## src/rtl/moment_accum.sv

```systemverilog
// moment_accum: first and second moment (mean, mean square) of a vector
// of 2^N_LOG2 signed 16-bit samples.
//
// Configuration macro: MOMENT_ACCUM_ROUND_EN
//   undefined -> o_Ex / o_Ex2 are truncated (floor) divisions by 2^N_LOG2
//   defined   -> round-half-up, using one guard bit so the bias add cannot overflow
//
// Handshake: a sample is taken on a rising edge where i_valid && o_ready.
// o_ready drops only in the single DONE cycle, so the source holds i_valid
// (and i_x) and the sample is taken on the following edge.
module moment_accum #(
    parameter int N_LOG2 = 6
) (
    input  logic               i_clk,
    input  logic               i_rstn,
    input  logic               i_valid,
    input  logic signed [15:0] i_x,
    input  logic               i_clear,
    output logic               o_ready,
    output logic               o_valid,
    output logic signed [21:0] o_Ex,
    output logic        [31:0] o_Ex2,
    output logic        [6:0]  o_count,
    output logic        [1:0]  o_state
);

    typedef enum logic [1:0] {
        IDLE = 2'd0,
        ACC  = 2'd1,
        DONE = 2'd2
    } state_t;

    localparam logic [6:0] TARGET = 7'(1 << N_LOG2);

    state_t             state_q, state_d;
    logic signed [21:0] sum_x_q, sum_x_d;
    logic        [36:0] sum_x2_q, sum_x2_d;
    logic        [6:0]  count_q, count_d;
    logic signed [21:0] ex_q, ex_d;
    logic        [31:0] ex2_q, ex2_d;

    logic               accept;
    logic signed [31:0] x_sq;

`ifdef MOMENT_ACCUM_ROUND_EN
    localparam logic signed [22:0] HALF_X  = 23'(1 << (N_LOG2 - 1));
    localparam logic        [37:0] HALF_X2 = 38'(1 << (N_LOG2 - 1));

    function automatic logic signed [21:0] mean_x(input logic signed [21:0] s);
        logic signed [22:0] g;
        g = {s[21], s} + HALF_X;
        return 22'(g >>> N_LOG2);
    endfunction

    function automatic logic [31:0] mean_x2(input logic [36:0] s);
        logic [37:0] g;
        g = {1'b0, s} + HALF_X2;
        return 32'(g >> N_LOG2);
    endfunction
`else
    function automatic logic signed [21:0] mean_x(input logic signed [21:0] s);
        return s >>> N_LOG2;
    endfunction

    function automatic logic [31:0] mean_x2(input logic [36:0] s);
        return 32'(s >> N_LOG2);
    endfunction
`endif

    // Handshake and square of the incoming sample (always non-negative).
    always_comb begin
        accept = i_valid && (state_q != DONE);
        x_sq   = i_x * i_x;
    end

    // Next-state, accumulator and result-register logic.
    always_comb begin
        state_d  = state_q;
        sum_x_d  = sum_x_q;
        sum_x2_d = sum_x2_q;
        count_d  = count_q;
        ex_d     = ex_q;
        ex2_d    = ex2_q;
        unique case (state_q)
            IDLE, ACC: begin
                if (i_clear) begin
                    // Abort the vector; a sample offered this cycle is dropped.
                    sum_x_d  = '0;
                    sum_x2_d = '0;
                    count_d  = '0;
                    state_d  = IDLE;
                end else if (accept) begin
                    if (state_q == IDLE) begin
                        sum_x_d  = {{6{i_x[15]}}, i_x};
                        sum_x2_d = {5'b0, x_sq};
                        count_d  = 7'd1;
                    end else begin
                        sum_x_d  = sum_x_q + {{6{i_x[15]}}, i_x};
                        sum_x2_d = sum_x2_q + {5'b0, x_sq};
                        count_d  = count_q + 7'd1;
                    end
                    state_d = ACC;
                    if (count_d == TARGET) begin
                        // Results captured on entry to DONE, held until next DONE.
                        state_d = DONE;
                        ex_d    = mean_x(sum_x_d);
                        ex2_d   = mean_x2(sum_x2_d);
                    end
                end
            end
            DONE: begin
                // i_clear is irrelevant here: the vector is already complete.
                sum_x_d  = '0;
                sum_x2_d = '0;
                count_d  = '0;
                state_d  = IDLE;
            end
            default: begin
                state_d  = IDLE;
                sum_x_d  = '0;
                sum_x2_d = '0;
                count_d  = '0;
            end
        endcase
    end

    // State and datapath registers with asynchronous active-low reset.
    always_ff @(posedge i_clk or negedge i_rstn) begin
        if (!i_rstn) begin
            state_q  <= IDLE;
            sum_x_q  <= '0;
            sum_x2_q <= '0;
            count_q  <= '0;
            ex_q     <= '0;
            ex2_q    <= '0;
        end else begin
            state_q  <= state_d;
            sum_x_q  <= sum_x_d;
            sum_x2_q <= sum_x2_d;
            count_q  <= count_d;
            ex_q     <= ex_d;
            ex2_q    <= ex2_d;
        end
    end

    // Outputs are direct views of registered state.
    always_comb begin
        o_ready = (state_q != DONE);
        o_valid = (state_q == DONE);
        o_Ex    = ex_q;
        o_Ex2   = ex2_q;
        o_count = count_q;
        o_state = state_q;
    end

endmodule
```

## config.mk

```make
export PLATFORM = asap7
export DESIGN_NAME = moment_accum
export DESIGN_NICKNAME = d
export VERILOG_FILES = /design/src/rtl/moment_accum.sv
export SDC_FILE = /design/constraint.sdc
export NUM_CORES = 1
export LEC_CHECK = 0
export BUFFER_PORTS_ARGS = -buffer_cell BUFx2_ASAP7_75t_R
export CORE_MARGIN = 1
export CORE_UTILIZATION = 45
export CORNER = WC
export CTS_CLUSTER_DIAMETER = 5
export DETAILED_ROUTE_END_ITERATION = 8
export MAX_ROUTING_LAYER = M5
export PLACE_DENSITY_LB_ADDON = 0.12
export SETUP_SLACK_MARGIN = 40.0
export SLEW_MARGIN = 30
export SYNTH_ARGS = -nofsm -noshare
export SYNTH_HDL_FRONTEND = slang
export SYNTH_SLANG_ARGS = --single-unit
```

## constraint.sdc

```tcl
# times in ps, capacitances in fF
create_clock -name i_clk -period 5150 [get_ports i_clk]
set_input_delay 772.5 -clock i_clk [delete_from_list [all_inputs] [get_ports i_clk]]
set_output_delay 772.5 -clock i_clk [all_outputs]
set_load 3 [all_outputs]
```

==> results.md, run 1 <==
- Outcome: finished, final reports clean
- Hold WS: 85.59 ps
- Cts bufs inserted: 17
- Register area share after synthesis: 16.93%
- Synth area leaders: DFFASRHQNx1 17%, FAx1 14%, XNOR2x2 12%
- Max Clock Freq: 397.3 MHz
- Post-route ant nets: 0
- HP Class: flop to flop
- # rows: 88
- RSZ-0062 raised after global routing: no
- Vias in the first global route: 16210
- First-pass GRT wire length: 8.694 mm
- Reg area: 43.59 um2
- Routed M3 length: 2.741 mm
- GRT Overall Usage: 13.10%
- Hold_buf cts: 0
- Number of gates resized after cts: 0
- DR iter-0 viols: 461
- Main synth FF type: DFFASRHQNx1
- Final max-slew violation count: 0
- Final Critical Period: 2517 ps
- Core area: 567.1 um2
- I/O Buffers: 83
- Root Driver: BUFx8
- Slew @ Worst Pin: 226.8 ps
- Slew HR: 29.12%
- Xor/xnor share of the synthesized area: 17.41%
- Largest family of logic cells by synthesized area: simple AND/OR/NAND/NOR gates
- Final worst path period share: 48.88%
- Fillcell total: 3017
- Area occupied by multi-input gates: 187.7 um2
- Cell family with most CP delay: adder cells
- Synth top area share: 16.93%
- WL per Instance: 2.280 um
- Max incr delay on CP: 164 ps
- Layout cell share with drive strength beyond 1: 39.03%
- Async SR Flop Fraction: 100.0%
- Clock Path Buffers: 2
- Yosys cell types: 49
- Fin. Hold Viols: 0
- Post-CTS Setup Bufs: 0
- Post-DP HPWL: 4.343 mm
- Largest net degree at the start of global routing: 67
- Via count: 17940
- Starting Density: 45.40%
- Adder-cell share of the synthesized area: 18.82%
- Compound-Gate Fraction of Synth Area: 16.48%
- H-Tree Depth: 4
- Routability Congestion: 0.6176
- Clock latency at the later pin of the worst-skew pair: 117 ps
- Critical path buffer and inverter count: 5
- Yosys top cell by area: DFFASRHQNx1
- M4 wire len: 381 um
- YS warnings: 1
- Worst Path Arrival: 2587 ps
- DIE WIDTH: 25.92 um
- Die area: 671.8 um2
- Max Used Layer: M5
- Final clock skew: 11.22 ps
- Post-synth top cells: 394 x INVx1, 199 x XNOR2x2, 180 x AND2x2, 175 x FAx1, 118 x NAND2x1
- Area of the mapped netlist: 257.5 um2
- Grt ovf: 0
- Place WS: 2528 ps
- Reg clk slew, reported paths: 18 ps
- Post-Synthesis Cells: 2114
- Worst Slack Setup Final: 2633 ps
- Area delta synth->final: 6.926%
- Overall die height: 25.92 um
- Simple-Gate Fraction of Synth Area: 20.21%
- Crit. End Element: flop
- Via density: 7.366
- Worst Path Required: 5220 ps
- CTS tree: built
- DRT Pass-1 Iters: 4
- #FFs+latches synth: 115
- Final TNS setup: 0 ps
- CP max-delay cell: FAx1
- CP Max Fanout: 21
- Sink Count: 115
- Worst setup SP type: input port
- Top-count cell post-synth: INVx1
- Final nets: 2443
- Most used cell, CP: FAx1
- Detailed Route WL: 5.555 mm
- Mean Syn Cell Area: 0.1218 um2
- DRC: 0
- Ports: 85
- Max-Cap Viols: 0
- Crit Path Category: input port to flop
- Final Setup Violations: 0
- WL M2: 2.369 mm
- ANT cells: 0
==> cells in the final DEF, fill, tap and decap left out, types with 10 or more instances in the layout <==
master	n
OA21x2	78
AO22x1	17
FAx1	175
AO221x1	12
AND3x1	64
OR4x1	17
AO32x1	13
NOR2x1	55
OAI22x1	39
TIEHIx1	115
AO21x1	88
BUFx2	110
DFFASRHQNx1	115
OA211x2	33
INVx1	393
AOI21x1	17
OR3x1	58
OAI21x1	31
XOR2x2	74
MAJx2	97
OR2x2	43
AND2x2	180
XNOR2x2	199
AND4x1	15
NAND3x1	10
BUFx16f	18
NAND2x1	118
==> final cells by class <==
cell class                      count  share of cell area [%]
Tap cell                          176                   1.864
Inverter                          394                   6.271
Clock inverter                      7                  0.2171
Multi-Input combinational cell   1486                   68.20
Timing Repair Buffer              118                   3.538
Tie cell                          116                   1.843
Clock buffer                       24                   2.235
Sequential cell                   115                   15.84
==> layer usage <==
layer	up-vias	GRT usage [%]
M3	826	20.48
M4	74	1.655
M2	10540	25.33
M6	0	-
M5	0	1.370
M7	-	-
M1	6509	-
==> sequential cells by signal, indices dropped and copies added (netlist names) <==
signal / cells
o_Ex2: 31
o_count: 7
o_state: 2
sum_x_q: 22
sum_x2_q: 37
o_Ex: 16
==> metrics by stage <==
stage	area (um2)	utilization, %	std cells
floorplan	262.4	-	2228
global placement	266.5	46.99	2389
detailed placement	266.9	47.06	2395
CTS	273.7	48.25	2426
global route	275.3	48.54	2436
finish	275.3	48.54	2436
==> kinds of logic (layout without fill, tap and decap cells) <==
family / count (synthesis) / in the layout
adder cells (fa/ha/maj): 272 / 272
AND/OR/NAND/NOR: 573 / 573
AO/OA/AOI/OAI: 362 / 362
flip-flops: 115 / 115
buffers and inverters: 511 / 543
other: 2 / 116
XOR/XNOR: 279 / 279
==> path summary, 6_finish.rpt <==
path | startpoint | end | slack [ps] | cells past startpoint
setup / recovery | i_x[2] | o_Ex2[30] | 2633 | 27
hold / removal | sum_x2_q[16] | sum_x2_q[16] | 86 | 1
setup reg to reg | sum_x2_q[0] | sum_x2_q[25] | 3961 | 24
hold reg to reg | sum_x2_q[16] | sum_x2_q[16] | 86 | 1
max in group asynchronous | i_rstn | sum_x_q[1] | 4301 | 3
min in group asynchronous | i_rstn | sum_x2_q[26] | 657 | 1
Power of run 1 is not shown: default switching activity piles up to over one toggle a cycle in this logic, so the estimate is an artifact.
==> run 2, diff against run 1 <==
Clock period 5150 ps to 2430 ps, I/O delays scaled along.
==> results.md, run 2 (synthesis gave the netlist of run 1 again) <==
- CP Max Fanout: 26 (+24%)
- Number of gates resized after cts: 0 (unchanged)
- Fillcell total: 3026 (+0.30%)
- Core area: 567.1 um2 (unchanged)
- Fin. Hold Viols: 0 (unchanged)
- Final Critical Period: 2029 ps
- Overall die height: 25.92 um (unchanged)
- HP Class: flop to flop
- Area occupied by multi-input gates: 187.7 um2 (unchanged)
- Crit Path Category: input port to flop
- Worst Path Arrival: 2104 ps (-483 ps)
- Cell family with most CP delay: adder cells
- Post-Place Cells: 2407 (+0.50%)
- H-Tree Depth: 4 (unchanged)
- Post-DP HPWL: 4.485 mm (+3.3%)
- Ports: 85 (unchanged)
- Final TNS setup: 0 ps (unchanged)
- Starting Density: 45.40% (unchanged)
- Via count: 18060 (+0.64%)
- Post-CTS Setup Bufs: 0 (unchanged)
- ANT cells: 0 (unchanged)
- Most used cell, CP: FAx1
- Largest net degree at the start of global routing: 53 (-21%)
- Layout cell share with drive strength beyond 1: 39.48% (+0.46 points)
- Final Setup Violations: 0 (unchanged)
- Reg area: 43.59 um2 (unchanged)
- Slew @ Worst Pin: 211.4 ps (-15.47 ps)
- Post-Route Utilization: 48.93% (+0.39 points)
- Max Clock Freq: 492.8 MHz
- Post-route ant nets: 0 (unchanged)
- Outcome: finished, final reports clean
- CTS tree: built
- Final worst path period share: 83.51%
- DR iter-0 viols: 445 (-3.5%)
- Root Driver: BUFx8
- Most frequent cells in the layout: 393 x INVx1, 199 x XNOR2x2, 180 x AND2x2, 175 x FAx1, 121 x BUFx2
- Detailed Route WL: 5.654 mm (+1.8%)
- Reg clk slew, reported paths: 18 ps (about the same)
- Hold_buf cts: 0 (unchanged)
- RSZ-0062 raised after global routing: no
- Worst Path Required: 2505 ps (-2715 ps)
- Worst Slack Setup Final: 400.8 ps (-2232 ps)
- Via density: 7.362 (about the same)
- Crit. End Element: flop
- Final nets: 2459 (+0.65%)
- Final clock skew: 13.48 ps (+2.257 ps)
- Grt ovf: 0 (unchanged)
- Critical path buffer and inverter count: 4 (-1)
- First-pass GRT wire length: 8.873 mm (+2.1%)
- Area delta synth->final: 7.787%
- GRT Overall Usage: 13.41% (+0.31 points)
- DRC: 0 (unchanged)
- DRT Pass-1 Iters: 4 (unchanged)
- Die area: 671.8 um2 (unchanged)
- Clock Path Buffers: 2 (unchanged)
- Most common cell after layout, fill and taps aside: INVx1
- Slew HR: 33.95% (+4.8 points)
- CP max-delay cell: FAx1
- # rows: 88 (unchanged)
- Clock latency at the later pin of the worst-skew pair: 119 ps (+3 ps)
- Max reg flops: 37 (unchanged)
- Vias in the first global route: 16580 (+2.3%)
- Sink Count: 115 (unchanged)
- Max incr delay on CP: 162 ps (-3 ps)
- Finished Layout Cells: 2453 (+0.70%)
- Max-Cap Viols: 0 (unchanged)
- I/O Buffers: 83 (unchanged)
- Place WS: 302.8 ps (-2226 ps)
- WL per Instance: 2.305 um (+1.1%)
- Worst setup SP type: input port
- DIE WIDTH: 25.92 um (unchanged)
- Cts bufs inserted: 17 (unchanged)
- Largest Register: sum_x2_q
- Routability Congestion: 0.6184 (+0.13%)
- Final max-slew violation count: 0 (unchanged)
==> run 2: changes by cell type in the layout (fill, tap and decap cells not counted), sizes merged <==
cell  previous run  this run
INV            401       402
BUF            142       158
==> run 2: final cells by class <==
type / instances / area share [%]
Clock inverter: 8 / 0.2732
Timing Repair Buffer: 134 / 4.082
Inverter: 394 / 6.221
Clock buffer: 24 / 2.385
Tap cell: 176 / 1.849
Sequential cell: 115 / 15.71
Multi-Input combinational cell: 1486 / 67.65
Tie cell: 116 / 1.828
==> run 2: path summary, 6_finish.rpt <==
kind                              from           end  slack, ps  cells past startpoint
setup / recovery                i_x[6]     o_Ex2[30]        401                     26
hold / removal                o_Ex2[0]      o_Ex2[0]         84                      1
setup reg to reg           sum_x2_q[0]  sum_x2_q[25]       1251                     24
hold reg to reg               o_Ex2[0]      o_Ex2[0]         84                      1
max in group asynchronous       i_rstn    sum_x_q[7]       1922                      4
min in group asynchronous       i_rstn     o_Ex2[24]        257                      1
==> run 2: stage by stage <==
stage,cell area [um2],hold WS (ps)
global placement,267.0,83.97
finish,277.5,84.35
CTS,275.8,84.80
global route,277.5,87.89
floorplan,262.4,79.85
detailed placement,268.4,84.33
==> run 2: metal layers <==
metal	routed length (um)	GRT usage (%)	vias up
M7	0	-	-
M6	0	-	0
M5	71	1.628	0
M4	400	1.804	77
M3	2826	20.97	849
M2	2355	25.60	10590
M1	-	-	6547
==> run 2: worst reg2reg max path: stages, from the launching register on <==
cell         delay, ps
DFFASRHQNx1         94
INVx1               29
NAND2x1             28
NOR2x1              32
FAx1                39
FAx1                55
INVx1               43
NAND2x1             27
AO31x2              40
OA21x2              43
FAx1                43
MAJx2               60
MAJx2               46
AO221x1             53
AO222x2             62
OA211x2             59
OA222x2             62
OAI21x1             23
OA211x2             53
NOR2x1              32
OA211x2             58
XNOR2x2             49
AND2x2              33
XNOR2x2             44
AO22x1              33
Power of run 2 is left out for the same reason.
==> run 3, diff against run 2 <==
Settings changed: ABC_AREA set to 1.
Clock period 2430 ps to 2100 ps, I/O delays scaled along.
==> results.md, run 3 <==
- Outcome: finished, final reports clean
- Worst Path Required: 2170 ps (-334 ps)
- Overall die height: 26.04 um (+0.48%)
- Final clock skew: 9.283 ps (-4.195 ps)
- WL per Instance: 2.131 um (-7.6%)
- HP Class: flop to flop
- Slew @ Worst Pin: 208.5 ps (-2.904 ps)
- Area delta synth->final: 6.793%
- Yosys top cell by area: DFFASRHQNx1
- Via density: 6.903 (-6.2%)
- CP Max Fanout: 13 (-50%)
- Final worst path period share: 85.22%
- Synth area leaders: DFFASRHQNx1 17%, FAx1 14%, XOR2x2 11%
- H-Tree Depth: 4 (unchanged)
- GRT Overall Usage: 13.26% (-0.15 points)
- Reg clk slew, reported paths: 18 ps (about the same)
- Most common cell after layout, fill and taps aside: INVx1
- WL M2: 2.364 mm (+0.38%)
- Max Clock Freq: 558.8 MHz
- Slew HR: 34.86% (+0.91 points)
- Final Critical Period: 1790 ps
- Max reg flops: 37 (unchanged)
- Post-Synthesis Cells: 2280 (+7.9%)
- Yosys cell types: 41 (-16%)
- Number of gates resized after cts: 0 (unchanged)
- Post-synth top cells: 506 x INVx1, 203 x NOR2x1, 184 x XOR2x2, 175 x FAx1, 169 x AND2x2
- Async SR Flop Fraction: 100.0% (unchanged)
- Max-Cap Viols: 0 (unchanged)
- Core area: 569.7 um2 (+0.45%)
- Vias in the first global route: 16840 (+1.6%)
- #FFs+latches synth: 115 (unchanged)
- Fin. Hold Viols: 0 (unchanged)
- Fillcell total: 3084 (+1.9%)
- YS warnings: 1 (unchanged)
- Post-CTS Setup Bufs: 0 (unchanged)
- Crit Path Category: input port to flop
- Via count: 17880 (-0.99%)
- Ports: 85 (unchanged)
- Crit. End Element: flop
- Max incr delay on CP: 131 ps (-30 ps)
- First-pass GRT wire length: 8.831 mm (-0.47%)
- DRC: 0 (unchanged)
- # rows: 88 (unchanged)
- CTS tree: built
- Hold_buf cts: 0 (unchanged)
- Area of the mapped netlist: 260.1 um2 (+1.0%)
- I/O Buffers: 83 (unchanged)
- Final nets: 2597 (+5.6%)
- Most frequent cells in the layout: 504 x INVx1, 203 x NOR2x1, 184 x XOR2x2, 175 x FAx1, 169 x AND2x2
- Top-count cell post-synth: INVx1
- Clock latency at the later pin of the worst-skew pair: 117 ps (-2 ps)
- Layout cell share with drive strength beyond 1: 26.10% (-13 points)
- Post-DP HPWL: 4.545 mm (+1.3%)
- CP max-delay cell: FAx1
- Main synth FF type: DFFASRHQNx1
- Sink Count: 115 (unchanged)
- Grt ovf: 0 (unchanged)
- Die area: 678.2 um2 (+0.96%)
- Cts bufs inserted: 17 (unchanged)
- M4 wire len: 364 um (-9.0%)
- Synth top area share: 16.76% (-0.17 points)
- Detailed Route WL: 5.519 mm (-2.4%)
- Starting Density: 45.66% (+0.27 points)
- Register area share after synthesis: 16.76% (-0.17 points)
- Worst Path Arrival: 1860 ps (-244 ps)
- Final Setup Violations: 0 (unchanged)
- Largest Register: sum_x2_q
- Root Driver: BUFx8
- DIE WIDTH: 26.04 um (+0.48%)
- Finished Layout Cells: 2590 (+5.6%)
- Worst setup SP type: input port
- Routability Congestion: 0.6139 (-0.73%)
- Post-route ant nets: 0 (unchanged)
- RSZ-0062 raised after global routing: no
- Final max-slew violation count: 0 (unchanged)
- Mean Syn Cell Area: 0.1141 um2 (-6.3%)
- Post-Place Cells: 2551 (+6.0%)
- Clock Path Buffers: 2 (unchanged)
- DRT Pass-1 Iters: 4 (unchanged)
- Final TNS setup: 0 ps (unchanged)
- Largest net degree at the start of global routing: 65 (+23%)
- ANT cells: 0 (unchanged)
- Routed M3 length: 2.696 mm (-4.6%)
- DR iter-0 viols: 400 (-10%)
==> run 3: cell types whose count changed after synthesis, sizes merged, moves of 29 or more <==
cell / previous run / this run
XNOR2: 205 / 38
NAND2: 119 / 164
OR2: 43 / 5
OR3: 58 / 8
INV: 394 / 510
OAI22: 39 / 10
XOR2: 74 / 185
OA211: 33 / 0
AOI21: 17 / 112
AO21: 91 / 134
OAI21: 31 / 93
MAJ: 97 / 12
NOR2: 55 / 205
==> run 3: path summary, 6_finish.rpt <==
kind	endpoint	depth (start not counted)	slack [ps]	start
min in group asynchronous	sum_x2_q[36]	1	217	i_rstn
min	sum_x2_q[24]	1	94	sum_x2_q[24]
max reg2reg	o_Ex2[29]	24	1125	sum_x2_q[0]
max in group asynchronous	sum_x2_q[0]	4	1639	i_rstn
min reg2reg	sum_x2_q[24]	1	94	sum_x2_q[24]
max	o_Ex2[29]	30	310	i_x[15]
==> run 3: logic make-up after synthesis <==
family                   synth area share [%]
AO/OA/AOI/OAI                           20.87
XOR/XNOR                                13.75
adder cells (fa/ha/maj)                 14.34
buffers and inverters                   12.12
flip-flops                              16.76
other                                 0.03363
AND/OR/NAND/NOR                         22.13
==> run 3: layout make-up <==
| class | count | area, um2 | share of cell area, % |
|---|---|---|---|
| multi-input cells | 1530 | 184.9 | 66.56 |
| flip-flops and latches | 115 | 43.59 | 15.69 |
| inverters | 510 | 22.44 | 8.077 |
| repair buffers | 112 | 9.477 | 3.411 |
| clock buffers | 25 | 6.692 | 2.409 |
| well taps | 176 | 5.132 | 1.847 |
| tie cells | 116 | 5.074 | 1.826 |
| clock inverters | 6 | 0.4811 | 0.1732 |
==> run 3: per-stage QoR <==
step	instance area [um2]	hold slack, ps	utilization [%]	setup WS, ps
after global placement	268.9	93.48	47.19	194.4
after CTS	276.4	93.67	48.52	307.7
after floorplan	265.1	88.41	-	299.8
final	277.8	93.69	48.77	310.3
after global routing	277.8	97.86	48.77	231.1
after detailed placement	269.2	93.82	47.26	189.9
==> run 3: layer usage <==
metal / share of wire [%] / vias up / global-route usage (%)
M7: 0 / - / -
M2: 43 / 10350 / 25.94
M1: - / 6716 / -
M5: 1.7 / 0 / 1.888
M3: 49 / 739 / 20.19
M4: 6.6 / 79 / 1.620
M6: 0 / 0 / -
==> run 3: critical path: cells and delay by family <==
| kind | cells | cell delay (ps) |
|---|---|---|
| simple gates | 10 | 310 |
| fa+ha+maj | 6 | 571 |
| compound gates | 5 | 142 |
| buf+inv | 7 | 350 |
| xor+xnor | 2 | 161 |
Power of run 3 is left out for the same reason.
